[config.mk]
export PLATFORM = asap7
export DESIGN_NAME = car_direction_detector
export DESIGN_NICKNAME = d
export VERILOG_FILES = /design/src/rtl/car_direction_detector.sv
export SDC_FILE = /design/constraint.sdc
export NUM_CORES = 1
export LEC_CHECK = 0
export ABC_AREA = 1
export BUFFER_PORTS_ARGS = -buffer_cell BUFx2_ASAP7_75t_R
export CORE_MARGIN = 1
export CORE_UTILIZATION = 55
export CORNER = TC
export CTS_BUF_LIST = BUFx4_ASAP7_75t_R
export DETAILED_ROUTE_END_ITERATION = 6
export PLACE_DENSITY = 0.74
export SLEW_MARGIN = 20
export SYNTH_ARGS = -nofsm -noshare
export SYNTH_HDL_FRONTEND = slang
export SYNTH_SLANG_ARGS = --single-unit
[constraint.sdc]
# times in ps, capacitances in fF
create_clock -name clk_i -period 490 [get_ports clk_i]
set_clock_uncertainty 10 [all_clocks]
set_input_delay 98 -clock clk_i [delete_from_list [all_inputs] [get_ports clk_i]]
set_output_delay 98 -clock clk_i [all_outputs]
set_load 1 [all_outputs]
[src/rtl/car_direction_detector.sv]
// car_direction_detector
// Input stage of the parking-lot car counter. Synchronises and debounces the
// two laser sensors (bit0 = A street side, bit1 = B lot side), follows the
// beam pattern through a 4-phase sequence and emits one-cycle enter/exit
// pulses for the occupancy counter, plus an error pulse on illegal jumps.
//
// state      | meaning
// -----------+---------------------------------------------
// IDLE  (0)  | no beam blocked
// EN1   (1)  | entering, A only blocked
// EN2   (2)  | entering, both blocked
// EN3   (3)  | entering, B only blocked
// EX1   (4)  | exiting, B only blocked
// EX2   (5)  | exiting, both blocked
// EX3   (6)  | exiting, A only blocked
// WAIT  (7)  | after an illegal jump, wait for both beams clear
module car_direction_detector #(
  parameter int SYNC_STAGES     = 2,
  parameter int DEBOUNCE_CYCLES = 2
) (
  input  logic       clk_i,
  input  logic       rst_i,
  input  logic [1:0] lasers_i,
  output logic [1:0] lasers_clean_o,
  output logic       enter_o,
  output logic       exit_o,
  output logic       error_o,
  output logic [2:0] state_dbg_o
);

  localparam int CW = (DEBOUNCE_CYCLES < 2) ? 1 : $clog2(DEBOUNCE_CYCLES + 1);
  localparam logic [CW-1:0] CNT_LAST = CW'(DEBOUNCE_CYCLES - 1);

  localparam logic [2:0] S_IDLE = 3'd0;
  localparam logic [2:0] S_EN1  = 3'd1;
  localparam logic [2:0] S_EN2  = 3'd2;
  localparam logic [2:0] S_EN3  = 3'd3;
  localparam logic [2:0] S_EX1  = 3'd4;
  localparam logic [2:0] S_EX2  = 3'd5;
  localparam logic [2:0] S_EX3  = 3'd6;
  localparam logic [2:0] S_WAIT = 3'd7;

  logic [SYNC_STAGES-1:0][1:0] sync_q;
  logic [1:0]                  synced;
  logic [1:0][CW-1:0]          cnt_q, cnt_d;
  logic [1:0]                  clean_q, clean_d;
  logic [2:0]                  state_q, state_d;
  logic                        enter_q, enter_d;
  logic                        exit_q, exit_d;
  logic                        error_q, error_d;
  logic                        illegal;

  assign synced = sync_q[SYNC_STAGES-1];

  // Synchroniser chain: stage 0 samples the raw sensors, later stages shift.
  always_ff @(posedge clk_i or posedge rst_i) begin
    if (rst_i) begin
      sync_q <= '0;
    end else begin
      sync_q[0] <= lasers_i;
      for (int i = 1; i < SYNC_STAGES; i++) begin
        sync_q[i] <= sync_q[i-1];
      end
    end
  end

  // Debounce per bit: accept the synced value once it has disagreed with the
  // clean value for DEBOUNCE_CYCLES consecutive edges.
  always_comb begin
    clean_d = clean_q;
    cnt_d   = '0;
    for (int b = 0; b < 2; b++) begin
      if (synced[b] != clean_q[b]) begin
        if (cnt_q[b] == CNT_LAST) begin
          clean_d[b] = synced[b];
        end else begin
          cnt_d[b] = cnt_q[b] + CW'(1);
        end
      end
    end
  end

  // Debounce state registers.
  always_ff @(posedge clk_i or posedge rst_i) begin
    if (rst_i) begin
      cnt_q   <= '0;
      clean_q <= 2'b00;
    end else begin
      cnt_q   <= cnt_d;
      clean_q <= clean_d;
    end
  end

  // Sequence FSM. It looks at the clean value being loaded on this edge so
  // that state and pulses move on the same edge as lasers_clean does.
  always_comb begin
    state_d = state_q;
    enter_d = 1'b0;
    exit_d  = 1'b0;
    error_d = 1'b0;
    illegal = 1'b0;
    case (state_q)
      S_IDLE: begin
        case (clean_d)
          2'b01:   state_d = S_EN1;
          2'b10:   state_d = S_EX1;
          2'b11:   illegal = 1'b1;
          default: state_d = S_IDLE;
        endcase
      end
      S_EN1: begin
        case (clean_d)
          2'b11:   state_d = S_EN2;
          2'b00:   state_d = S_IDLE;
          2'b10:   illegal = 1'b1;
          default: state_d = S_EN1;
        endcase
      end
      S_EN2: begin
        case (clean_d)
          2'b10:   state_d = S_EN3;
          2'b01:   state_d = S_EN1;
          2'b00:   illegal = 1'b1;
          default: state_d = S_EN2;
        endcase
      end
      S_EN3: begin
        case (clean_d)
          2'b00: begin
            state_d = S_IDLE;
            enter_d = 1'b1;
          end
          2'b11:   state_d = S_EN2;
          2'b01:   illegal = 1'b1;
          default: state_d = S_EN3;
        endcase
      end
      S_EX1: begin
        case (clean_d)
          2'b11:   state_d = S_EX2;
          2'b00:   state_d = S_IDLE;
          2'b01:   illegal = 1'b1;
          default: state_d = S_EX1;
        endcase
      end
      S_EX2: begin
        case (clean_d)
          2'b01:   state_d = S_EX3;
          2'b10:   state_d = S_EX1;
          2'b00:   illegal = 1'b1;
          default: state_d = S_EX2;
        endcase
      end
      S_EX3: begin
        case (clean_d)
          2'b00: begin
            state_d = S_IDLE;
            exit_d  = 1'b1;
          end
          2'b11:   state_d = S_EX2;
          2'b10:   illegal = 1'b1;
          default: state_d = S_EX3;
        endcase
      end
      default: begin
        if (clean_d == 2'b00) begin
          state_d = S_IDLE;
        end
      end
    endcase
    if (illegal) begin
      error_d = 1'b1;
      state_d = (clean_d == 2'b00) ? S_IDLE : S_WAIT;
    end
  end

  // State and registered one-cycle pulses.
  always_ff @(posedge clk_i or posedge rst_i) begin
    if (rst_i) begin
      state_q <= S_IDLE;
      enter_q <= 1'b0;
      exit_q  <= 1'b0;
      error_q <= 1'b0;
    end else begin
      state_q <= state_d;
      enter_q <= enter_d;
      exit_q  <= exit_d;
      error_q <= error_d;
    end
  end

  assign lasers_clean_o = clean_q;
  assign enter_o        = enter_q;
  assign exit_o         = exit_q;
  assign error_o        = error_q;
  assign state_dbg_o    = state_q;

endmodule
== After elaboration in Yosys (flattened, before gate mapping) ==
Cells that the tools add are included.

* Register bits: 16
* Bits in latches: 0
* RAM bits: 0
* ROM bits: 0
* Output and inout port bits: 8
* Memories kept: 0

* Add/subtract/negate cells: 2
* $mul: 0
* Divide/modulo/power cells: 0
* $lt $le $gt $ge: 0
* Equal/unequal tests: 20
* Shift operators: 0
* Multiplexer cells: 27
* Bitwise operators: 0
* Reduce and logical (&&, ||, !) cells: 7

{| class="wikitable"
|+ Operators with widths
! operator !! number
|-
| case mux 3 bit (3 select lines) || 7
|-
| != test 3 bit, second input constant || 7
|-
| case mux 3 bit (7 select lines) || 1
|-
| two-way mux 1 bit || 11
|-
| equality test 3 bit, second input constant || 3
|-
| two-way mux 3 bit || 3
|-
| nonzero test 9 bit || 1
|-
| two-way mux 2 bit || 4
|-
| AND reduction 8 bit || 1
|-
| equality test 2 x 1 -> 1 bit, second input constant || 3
|-
| equality test 3 x 2 -> 1 bit, second input constant || 2
|-
| OR reduction 2 bit || 3
|-
| adder 2 x 1 -> 2 bit, second input constant || 2
|-
| equality test 2 bit, second input constant || 2
|-
| case mux 1 bit (4 select lines) || 1
|-
| equality test 3 x 1 -> 1 bit, second input constant || 1
|-
| zero test 3 bit || 1
|-
| zero test 2 bit || 1
|-
| != test 1 bit || 2
|}

== Depth between registers and ports, before layout ==
Gate-level depths: netlist of run 1.

* Word-level depth: 8
* Gate-level depth with buffers: 10
* Depth with buffers taken out: 9

== Least setup slack after synthesis of run 1 ==
OpenSTA, ideal clock, no wires.

* Path kind: register to register
* Start: register cnt_q[3] in the netlist's numbering
* End: register state_q[0] (netlist: state_dbg_o[0])
* Library setup time: 24.3 ps
* Arrival: 254.2 ps
* Slack: 201.5 ps
* Cell stages (with the launch flop): 10
* Clock period less this slack: 288.5 ps
* Path through: DFFASRHQNx1 -> INVx3 -> OAI21x1 -> NAND2x2 -> NAND2x2 -> NOR2x1 -> NOR2x1 -> NAND2x2 -> OAI21x1 -> NAND2x1

* Longest elaborated chain between the ends: 8

{| class="wikitable"
|+ Ends and longest elaborated chain
! element !! line !! RTL
|-
| from (decl) || 45 || <nowiki>logic [1:0][CW-1:0] cnt_q, cnt_d;</nowiki>
|-
| from (signal assigned) || 89 || <nowiki>cnt_q <= cnt_d;</nowiki>
|-
| equality test 2 x 1 -> 1 bit * || 74 || <nowiki>if (cnt_q[b] == CNT_LAST) begin</nowiki>
|-
| two-way mux 1 bit * || 74 ||
|-
| two-way mux 1 bit * || 73 || <nowiki>if (synced[b] != clean_q[b]) begin</nowiki>
|-
| equality test 2 bit (tied with other cells) || -- ||
|-
| two-way mux 1 bit (on tied branches) || -- ||
|-
| case mux 1 bit (4 select lines) || 102 || <nowiki>case (state_q)</nowiki>
|-
| nonzero test 9 bit (no source line) or != test 3 bit (tied branches) || -- ||
|-
| AND reduction 8 bit (no source line) || -- ||
|-
| to (signal assigned) || 185 || <nowiki>state_q <= state_d;</nowiki>
|-
| to (decl) || 47 || <nowiki>logic [2:0] state_q, state_d;</nowiki>
|}

Every way passes the cells marked *; elsewhere a longest branch is shown, timed or not. The select of a mux whose other input is x is not followed.
A chain may end at the register's enable or synchronous reset.

== Final worst setup path of run 1 ==
* Start: register state_q[2] (netlist: state_dbg_o[2])
* End: output port state_dbg_o[2]

{| class="wikitable"
|+ RTL lines
! element !! line !! RTL
|-
| to (decl) || 28 || <nowiki>output logic [2:0] state_dbg_o</nowiki>
|}

No word-level cell between the ends.

==> flow_summary_export.csv, run 1 <==
group,metric,value,unit
timing,worst_pin_slew,130.9,ps
detailed_routing,drt_iter0_markers,22,
clock_network,clkSlewWorstSetupHoldPaths,19,ps
timing,hold_viol,0,
die,die_w,7.470,um
die,dieHeight,7.470,um
detailed_routing,ant_nets,0,
detailed_routing,num_vias,986,
timing,rsz0062_at_grt,"no",
worst_setup_path,end_kind,"output pin",
worst_hold_path,holdPathEnd,"synced[0]$_DFF_PP0_",
pwr,power.total,0.2670,mW
clock_network,cts_sinks,16,
yosys,yosys.area.top_type,"DFFASRHQNx1",
die,dieArea,55.80,um^2
clock_network,cts_buffer_depth,2,
detailed_routing,routedWlPerCell,1.274,um
clock_network,clk_latency,50,ps
yosys,ys_seq_area_frac,0.3685,
yosys,synth_cells,121,
clock_network,cts_max_level,1,
yosys,ys_top_cells_by_area,"DFFASRHQNx1 (37%), NAND2x1 (12%), NOR2x1 (8.5%), NAND3x1 (7.8%), OAI21x1 (7.1%)",
timing,tns,0,ps
grt,m2_usage,0.1235,
pwr,p_leak,11.56,nW
die,rows,19,
timing,fin_crit_sh,0.6370,
worst_setup_path,path_cells,"INVx3 -> BUFx2",
cells_and_area,syn2layout_area_growth,15.85,%
cells_and_area,diodes,0,
cells_and_area,nets,153,
cells_and_area,drive_gt1_frac,0.2500,
yosys,synth_async_sr_flop_share,1.000,
detailed_routing,dr_wl_m3,126,um
cells_and_area,fill_cells,164,
grt,grt-ovfl-total,0,
clock_network,cts.hold.buffers_added,0,
die,start_util,0.5942,
flow_run,maxCapViolations,0,
timing,slew_violations,0,
placement,place_ws,182.9,ps
worst_hold_path,min_from,"sync_q[0]$_DFF_PP0_",
grt,gr-max-usage-layer,"M2",
timing,fin_crit,312.1,ps
timing,fin_ws,177.9,ps
worst_setup_path,crit_arrival,204,ps
detailed_routing,wl,237,um
pwr,peakVddDrop,0.006261,V
die,core-area,27.70,um^2
yosys,synth_cell_types,21,
detailed_routing,wl_m4,18,um
detailed_routing,drt-vias-per-instance,5.301,
detailed_routing,drc,0,
worst_setup_path,worstPathRequired,382,ps
worst_setup_path,critPathMaxStageDelay,91,ps
grt,m4_usage,0.02246,
worst_setup_path,rr_worst_depth,9,
clock_network,clock-root-buffer,"BUFx4",
yosys,syn_avg_cell_area,0.1360,um^2
clock_network,cts_setup_buffers,0,
yosys,synth_warnings,1,
grt,use_m3,0.1230,
yosys,synth-main-ff-cell,"DFFASRHQNx1",
worst_hold_path,hp-class,"reg2reg",
grt,grt_max_degree,17,
yosys,yosysTopAreaCellShare,0.3685,
worst_setup_path,crit_family,"flip-flops",
timing,max_freq,3204,MHz
worst_setup_path,reg2reg_slack,186,ps
worst_setup_path,r2r-end,"state_dbg_o[2]$_DFFE_PP0P_",
yosys,syn_area,16.46,um^2
detailed_routing,dr.pass1.iters,2,
worst_setup_path,crit_type,"reg2out",
worst_hold_path,hold_path_depth,1,
clock_network,cts_tree,"done",
clock_network,cts_resized,0,
cells_and_area,final-seq-area,6.065,um^2
pwr,power_density,14000,nW/um^2
timing,finalSetupViolCount,0,
grt,grt_pass1_vias,1004,
cells_and_area,multi_input_area,8.996,um^2
placement,routabilityCongestion,0.4860,
worst_setup_path,crit_fanout,7,
worst_setup_path,cp_num_buf_inv,2,
yosys,synth.most_common_cell,"NAND2x1",
detailed_routing,m2Wirelength,88,um
worst_setup_path,crit_slowest_cell,"DFFASRHQNx1",
worst_setup_path,start_kind,"flop",
cells_and_area,final_core_util,0.6884,
placement,hpwlAfterDp,202.8,um
placement,port_buffers,11,
clock_network,numCtsBuffers,3,
grt,grt_pass1_wl,440,um
outcome,outcome,"finished, final reports clean",
yosys,ys_ff_latch,16,
die,ios,12,
timing,slew_headroom,0.5910,
yosys,synthTopCellsByCount,"NAND2x1 (22), DFFASRHQNx1 (16), NOR2x1 (16)",
grt,grtUsageTotal,0.05870,
worst_setup_path,r2r-start,"cnt_q[3]$_DFF_PP0_",
[layout make-up]
class                      count  area share
tie                           16     0.03670
inverter                      20     0.05428
clock inverter                 1    0.003058
sequential                    16      0.3180
multi-input combinational     81      0.4717
clock buffer                   3     0.01606
timing repair buffer          11     0.04205
tap                           38     0.05810
[routing by layer]
| layer | share of wire | vias up |
|---|---|---|
| M1 | - | 409 |
| M2 | 0.37 | 535 |
| M3 | 0.53 | 35 |
| M4 | 0.076 | 7 |
| M5 | 0.021 | 0 |
| M6 | 0 | 0 |
| M7 | 0 | - |
[metrics by stage]
| step | area [um^2] | instances | hold WS (ps) |
|---|---|---|---|
| 4_1_cts | 19.07 | 186 | 37.29 |
| 3_3_place_gp | 18.71 | 182 | 36.87 |
| 2_1_floorplan | 17.12 | 136 | 36.63 |
| 3_5_place_dp | 18.71 | 182 | 37.83 |
| 6_report | 19.07 | 186 | 37.04 |
| 5_1_grt | 19.07 | 186 | 36.16 |
[cells in the final DEF (no fill, tap or decap)]
cell,synthesis,final
AND2x2,6,6
AND3x1,2,2
AND3x4,1,1
AO21x1,2,2
AOI21x1,1,1
AOI22x1,1,1
BUFx2,0,11
BUFx4,0,3
DFFASRHQNx1,16,16
INVx1,12,12
INVx2,5,6
INVx3,3,3
NAND2x1,22,22
NAND2x2,4,4
NAND3x1,8,8
NAND3x2,1,1
NOR2x1,16,16
NOR3x1,5,5
OA21x2,2,2
OAI21x1,10,10
TIEHIx1,1,16
[worst reg2reg max path: cells and delay by family, from the launching register on]
kind | cells | stage delay, ps
and+or+nand+nor | 6 | 141
DFF | 1 | 82
AOI/OAI and AO/OA | 2 | 34
buffers and inverters | 1 | 19
[flip-flops by register name, summed over array words and instances, names as in the netlist]
register / cells
cnt_q: 4
enter_o: 1
state_dbg_o: 3
exit_o: 1
sync_q: 2
lasers_clean_o: 2
error_o: 1
synced: 2
[where the power goes]
group | switching [mW] | leakage [nW] | internal (mW)
Clock | 0.0121 | 0.409 | 0.0116
Combinational | 0.112 | 8.50 | 0.0615
Sequential | 0.0211 | 2.65 | 0.0488
Total | 0.145 | 11.6 | 0.122
[worst max-delay path by stage]
stage	slack [ps]	endpoint	cells after the start	startpoint
after floorplan	201	state_dbg_o[0]$_DFFE_PP0P_	9	cnt_q[3]$_DFF_PP0_
after global placement	187	state_dbg_o[2]$_DFFE_PP0P_	9	cnt_q[3]$_DFF_PP0_
after detailed placement	183	state_dbg_o[1]$_DFFE_PP0P_	9	cnt_q[3]$_DFF_PP0_
after CTS	177	state_dbg_o[2]	2	state_dbg_o[2]$_DFFE_PP0P_
after global routing	172	state_dbg_o[2]	2	state_dbg_o[2]$_DFFE_PP0P_
final	178	state_dbg_o[2]	2	state_dbg_o[2]$_DFFE_PP0P_
[logic make-up after synthesis]
| logic type | Yosys count | synth area share |
|---|---|---|
| AO/OA/AOI/OAI | 16 | 0.1098 |
| buffers and inverters | 23 | 0.08237 |
| flip-flops | 16 | 0.3685 |
| other | 1 | 0.002657 |
| AND/OR/NAND/NOR | 65 | 0.4367 |
Power figures use the tool's default switching activity.
==> run 2: changes to the inputs <==
Settings changed: PLACE_DENSITY 0.74 to 0.77.
Clock period 490 ps to 251 ps, I/O delays scaled along.
==> flow_summary_export.csv, run 2 (synthesized netlist as in run 1, its figures left out) <==
group,metric,value,unit
outcome,outcome,"finished, violations left",
outcome,violations,"negative setup slack",
placement,hpwlAfterDp,245.6,um
cells_and_area,diodes,0,
worst_setup_path,worstPathRequired,274,ps
detailed_routing,num_vias,1285,
worst_setup_path,crit_start,"cnt_q[2]$_DFF_PP0_",
clock_network,cts_buffer_depth,2,
worst_setup_path,start_kind,"flop",
clock_network,clock-root-buffer,"BUFx4",
grt,grt_pass1_vias,1248,
placement,port_buffers,11,
clock_network,cts_max_level,1,
grt,grt_max_degree,17,
die,rows,19,
timing,fin_crit,287.1,ps
worst_setup_path,reg2reg_slack,-36,ps
die,start_util,0.5942,
timing,slew_headroom,0.5627,
die,dieArea,55.80,um^2
pwr,p_leak,18.49,nW
clock_network,cts_tree,"done",
detailed_routing,drt_iter0_markers,30,
cells_and_area,final_area,23.61,um^2
timing,rsz0062_at_grt,"yes",
detailed_routing,drc,0,
detailed_routing,dr_wl_m3,201,um
pwr,peakVddDrop,0.01571,V
worst_setup_path,crit_arrival,310,ps
placement,place_ws,-43.86,ps
die,dieHeight,7.470,um
detailed_routing,wl_m4,48,um
placement,placed_cell_area,21.53,um^2
placement,routabilityCongestion,0.4928,
worst_setup_path,r2r-end,"state_dbg_o[0]$_DFFE_PP0P_",
pwr,power.total,0.7161,mW
flow_run,maxCapViolations,0,
worst_setup_path,path_cells,"BUFx3 -> BUFx3 -> OAI21x1 -> OAI21x1 -> BUFx3 -> NOR3x1 -> NOR2x1 -> NAND2x1 -> OAI21x1 -> NAND2x1",
timing,fin_ws,-36.08,ps
clock_network,cts_sinks,16,
cells_and_area,final_cell_mix,"BUFx3 (35), NAND2x1 (21), NOR2x1 (16), DFFASRHQNx1 (16), TIEHIx1 (16)",
die,core-area,27.70,um^2
grt,grt-ovfl-total,0,
detailed_routing,wl,381,um
cells_and_area,final-seq-area,6.065,um^2
worst_setup_path,r2r-start,"cnt_q[2]$_DFF_PP0_",
clock_network,clk_latency,51,ps
cells_and_area,largest_register_ffs,4,
cells_and_area,nets,198,
grt,grt_pass1_wl,596,um
timing,fin_crit_sh,1.144,
timing,max_freq,3483,MHz
detailed_routing,routedWlPerCell,1.649,um
detailed_routing,drt-vias-per-instance,5.563,
detailed_routing,dr.pass1.iters,4,
die,ios,12,
cells_and_area,layout_commonest_cell,"BUFx3",
grt,grtUsageTotal,0.08362,
worst_setup_path,crit_type,"reg2reg",
timing,worst_hold_slack,5.730,ps
worst_setup_path,critPathMaxStageDelay,69,ps
cells_and_area,syn2layout_area_growth,43.40,%
cells_and_area,final_core_util,0.8521,
clock_network,clkSlewWorstSetupHoldPaths,21,ps
worst_setup_path,crit_end,"state_dbg_o[0]$_DFFE_PP0P_",
worst_setup_path,crit_fanout,5,
clock_network,numCtsBuffers,3,
timing,slew_violations,0,
pwr,power_density,30340,nW/um^2
cells_and_area,fill_cells,126,
worst_hold_path,hp-class,"in2reg",
detailed_routing,m2Wirelength,123,um
worst_setup_path,rr_worst_depth,10,
timing,worst_pin_slew,139.9,ps
cells_and_area,multi_input_area,9.054,um^2
die,die_w,7.470,um
cells_and_area,regMostFlops,"cnt_q",
timing,finalSetupViolCount,4,
cells_and_area,drive_gt1_frac,0.4352,
timing,hold_viol,0,
worst_setup_path,end_kind,"flop",
worst_setup_path,crit_slowest_cell,"DFFASRHQNx1",
detailed_routing,ant_nets,0,
==> run 2: repair_timing <==
action / 4_1_cts / 5_1_grt
gates resized for setup: 0 / 7
endpoints found under the hold margin: 2 / 0
endpoints found under the setup margin: 4 / 6
gates cloned: 0 / 0
setup buffers: 9 / 4
pin swaps: 12 / 7
hold buffers: 2 / 0
==> run 2: final cells by class <==
cell class,instances,share of cell area
multi-input cells,81,0.3836
clock buffers,3,0.01297
repair buffers,56,0.2224
flip-flops and latches,16,0.2569
clock inverters,1,0.002471
tie cells,16,0.02965
inverters,20,0.04509
well taps,38,0.04694
==> run 2: through the flow <==
| step | cells | setup TNS (ps) |
|---|---|---|
| 3_3_place_gp | 213 | -118.8 |
| 3_5_place_dp | 213 | -141.5 |
| 6_report | 231 | -128.7 |
| 2_1_floorplan | 136 | -115.0 |
| 4_1_cts | 228 | -87.20 |
| 5_1_grt | 231 | -156.7 |
==> run 2: worst max-delay path, delay by kind of cell, from the launching register on <==
family | cells | cell delay (ps)
DFF | 1 | 69
AOI/OAI and AO/OA | 3 | 56
and+or+nand+nor | 4 | 56
buffers and inverters | 3 | 76
==> run 2: power by group <==
group	switching (mW)	internal [mW]	leakage [nW]
clock network	0.0252	0.0227	0.409
registers	0.0180	0.0950	2.65
logic	0.299	0.256	15.4
total	0.342	0.374	18.5
==> run 2: routing by layer <==
layer | track usage | vias to the layer above | share of wire
M1 | - | 499 | -
M5 | 0.01996 | 0 | 0.021
M6 | 0 | 0 | 0
M3 | 0.1812 | 88 | 0.53
M4 | 0.02246 | 11 | 0.13
M2 | 0.1802 | 687 | 0.32
M7 | 0 | - | 0
==> run 2: worst min-delay path by stage <==
stage,startpoint,cells past startpoint,endpoint
5_1_grt,lasers_i[1],2,sync_q[1]$_DFF_PP0_
3_3_place_gp,sync_q[1]$_DFF_PP0_,1,synced[1]$_DFF_PP0_
2_1_floorplan,lasers_i[0],0,sync_q[0]$_DFF_PP0_
4_1_cts,lasers_i[0],2,sync_q[0]$_DFF_PP0_
6_report,lasers_i[1],2,sync_q[1]$_DFF_PP0_
3_5_place_dp,sync_q[1]$_DFF_PP0_,1,synced[1]$_DFF_PP0_
==> run 3: changes to the inputs <==
Settings changed: CTS_CLUSTER_DIAMETER set to 8, REMOVE_ABC_BUFFERS set to 1.
==> flow_summary_export.csv, run 3 (synthesized netlist as in run 1, its figures left out) <==
group,metric,value,unit
worst_setup_path,cp_num_buf_inv,2,
cells_and_area,final_core_util,0.8021,
cells_and_area,layout_commonest_cell,"BUFx3",
detailed_routing,dr.pass1.iters,2,
detailed_routing,drt-vias-per-instance,5.260,
grt,grt_pass1_vias,1100,
placement,place_ws,-30.84,ps
worst_setup_path,end_kind,"flop",
die,die_w,7.470,um
clock_network,cts_max_level,1,
clock_network,numCtsBuffers,3,
cells_and_area,largest_register_ffs,4,
cells_and_area,regMostFlops,"cnt_q",
outcome,outcome,"finished, violations left",
outcome,violations,"negative setup slack",
worst_setup_path,critPathMaxStageDelay,76,ps
worst_setup_path,reg2reg_slack,-24,ps
pwr,switching_share,0.4861,
worst_setup_path,crit_start,"cnt_q[0]$_DFF_PP0_",
worst_setup_path,crit_arrival,298,ps
grt,gr-max-usage-layer,"M2",
worst_setup_path,rr_worst_depth,10,
detailed_routing,wl,267,um
pwr,power_frac_seq,0.182,
grt,grt_pass1_wl,472,um
grt,grt-ovfl-total,0,
worst_setup_path,crit_cells,10,
pwr,power.net_switching,0.3080,mW
clock_network,cts_tree,"done",
grt,use_m3,0.1290,
grt,grt_max_degree,17,
placement,hpwlAfterDp,221.5,um
detailed_routing,ant_nets,0,
detailed_routing,num_vias,1152,
worst_hold_path,hp-class,"in2reg",
clock_network,clock-root-buffer,"BUFx4",
worst_setup_path,crit_end,"state_dbg_o[0]$_DFFE_PP0P_",
worst_setup_path,r2r-end,"state_dbg_o[0]$_DFFE_PP0P_",
clock_network,clk_latency,50,ps
die,start_util,0.5942,
cells_and_area,nets,186,
worst_setup_path,worstPathRequired,274,ps
timing,finalSetupViolCount,3,
pwr,combPwrFrac,0.745,
die,dieHeight,7.470,um
cells_and_area,drive_gt1_frac,0.3867,
pwr,p_leak,16.35,nW
die,core-area,27.70,um^2
clock_network,clkSlewWorstSetupHoldPaths,19,ps
die,rows,19,
cells_and_area,final_cell_mix,"BUFx3 (26), NAND2x1 (22), NOR2x1 (16), DFFASRHQNx1 (16), TIEHIx1 (16)",
worst_setup_path,crit_type,"reg2reg",
timing,hold_viol,0,
worst_setup_path,path_cells,"INVx3 -> NAND3x1 -> NAND2x2 -> BUFx6f -> NAND2x1 -> NOR2x1 -> NOR2x1 -> NAND2x2 -> OAI21x1 -> NAND2x1",
placement,routabilityCongestion,0.4825,
timing,fin_crit,274.8,ps
timing,worst_pin_slew,135.0,ps
placement,port_buffers,11,
timing,rsz0062_at_grt,"yes",
grt,m2_usage,0.1490,
timing,worst_hold_slack,6.740,ps
pwr,power_density,28520,nW/um^2
worst_setup_path,r2r-start,"cnt_q[0]$_DFF_PP0_",
worst_setup_path,start_kind,"flop",
cells_and_area,diodes,0,
detailed_routing,drc,0,
grt,m4_usage,0.01667,
clock_network,cts_buffer_depth,2,
pwr,power.total,0.6336,mW
die,dieArea,55.80,um^2
timing,fin_ws,-23.76,ps
pwr,clkPwrFrac,0.074,
clock_network,cts_resized,0,
die,ios,12,
detailed_routing,drt_iter0_markers,3,
detailed_routing,routedWlPerCell,1.219,um
grt,grtUsageTotal,0.06367,
worst_setup_path,crit_family,"simple AND/OR/NAND/NOR gates",
timing,max_freq,3640,MHz
cells_and_area,syn2layout_area_growth,34.99,%
timing,slew_headroom,0.5782,
pwr,internal_power,0.3256,mW
timing,tns,-70.33,ps
worst_setup_path,crit_slowest_cell,"DFFASRHQNx1",
clock_network,cts_sinks,16,
flow_run,maxCapViolations,0,
pwr,peakVddDrop,0.01592,V
worst_setup_path,crit_fanout,6,
timing,slew_violations,0,
timing,fin_crit_sh,1.095,
==> run 3: routing by layer <==
layer  routed length [um]  up-vias
M6                      0        0
M1                      -      476
M3                    138       51
M2                    101      617
M7                      0        -
M4                     21        8
M5                      5        0
==> run 3: metrics by stage <==
stage | instance area, um^2 | instances
after detailed placement | 21.30 | 209
after global routing | 22.22 | 219
final | 22.22 | 219
after CTS | 22.05 | 217
after global placement | 21.30 | 209
after floorplan | 16.80 | 133
==> run 3: timing repair <==
action	CTS	global route
gates cloned	0	0
setup buffers	2	2
hold buffers	2	0
endpoints found under the hold margin	2	0
endpoints found under the setup margin	3	4
pin swaps	8	5
==> run 3: worst min path at each step <==
stage / from / end / slack, ps / cells past startpoint
after floorplan: lasers_i[0] / sync_q[0]$_DFF_PP0_ / 30 / 0
after global placement: sync_q[1]$_DFF_PP0_ / synced[1]$_DFF_PP0_ / 37 / 1
after detailed placement: sync_q[1]$_DFF_PP0_ / synced[1]$_DFF_PP0_ / 39 / 1
after CTS: lasers_i[0] / sync_q[0]$_DFF_PP0_ / 6 / 2
after global routing: lasers_i[0] / sync_q[0]$_DFF_PP0_ / 4 / 2
final: lasers_i[0] / sync_q[0]$_DFF_PP0_ / 7 / 2
==> run 3: cell type report <==
class / instances / area [um^2]
Tie cell: 16 / 0.6998
Fill cell: 130 / 5.482
Inverter: 20 / 1.035
Timing Repair Buffer: 44 / 3.951
Clock buffer: 3 / 0.3062
Clock inverter: 1 / 0.05832
Sequential cell: 16 / 6.065
Multi-Input combinational cell: 81 / 8.996
Tap cell: 38 / 1.108
==> run 3: power by group through the flow <==
stage          clock (mW)  combinational [mW]  sequential, mW
5_1_grt            0.0500               0.494           0.117
2_1_floorplan           0               0.299           0.134
3_5_place_dp            0               0.451           0.118
6_report           0.0466               0.472           0.115
4_1_cts            0.0473               0.464           0.115
3_3_place_gp            0               0.445           0.117
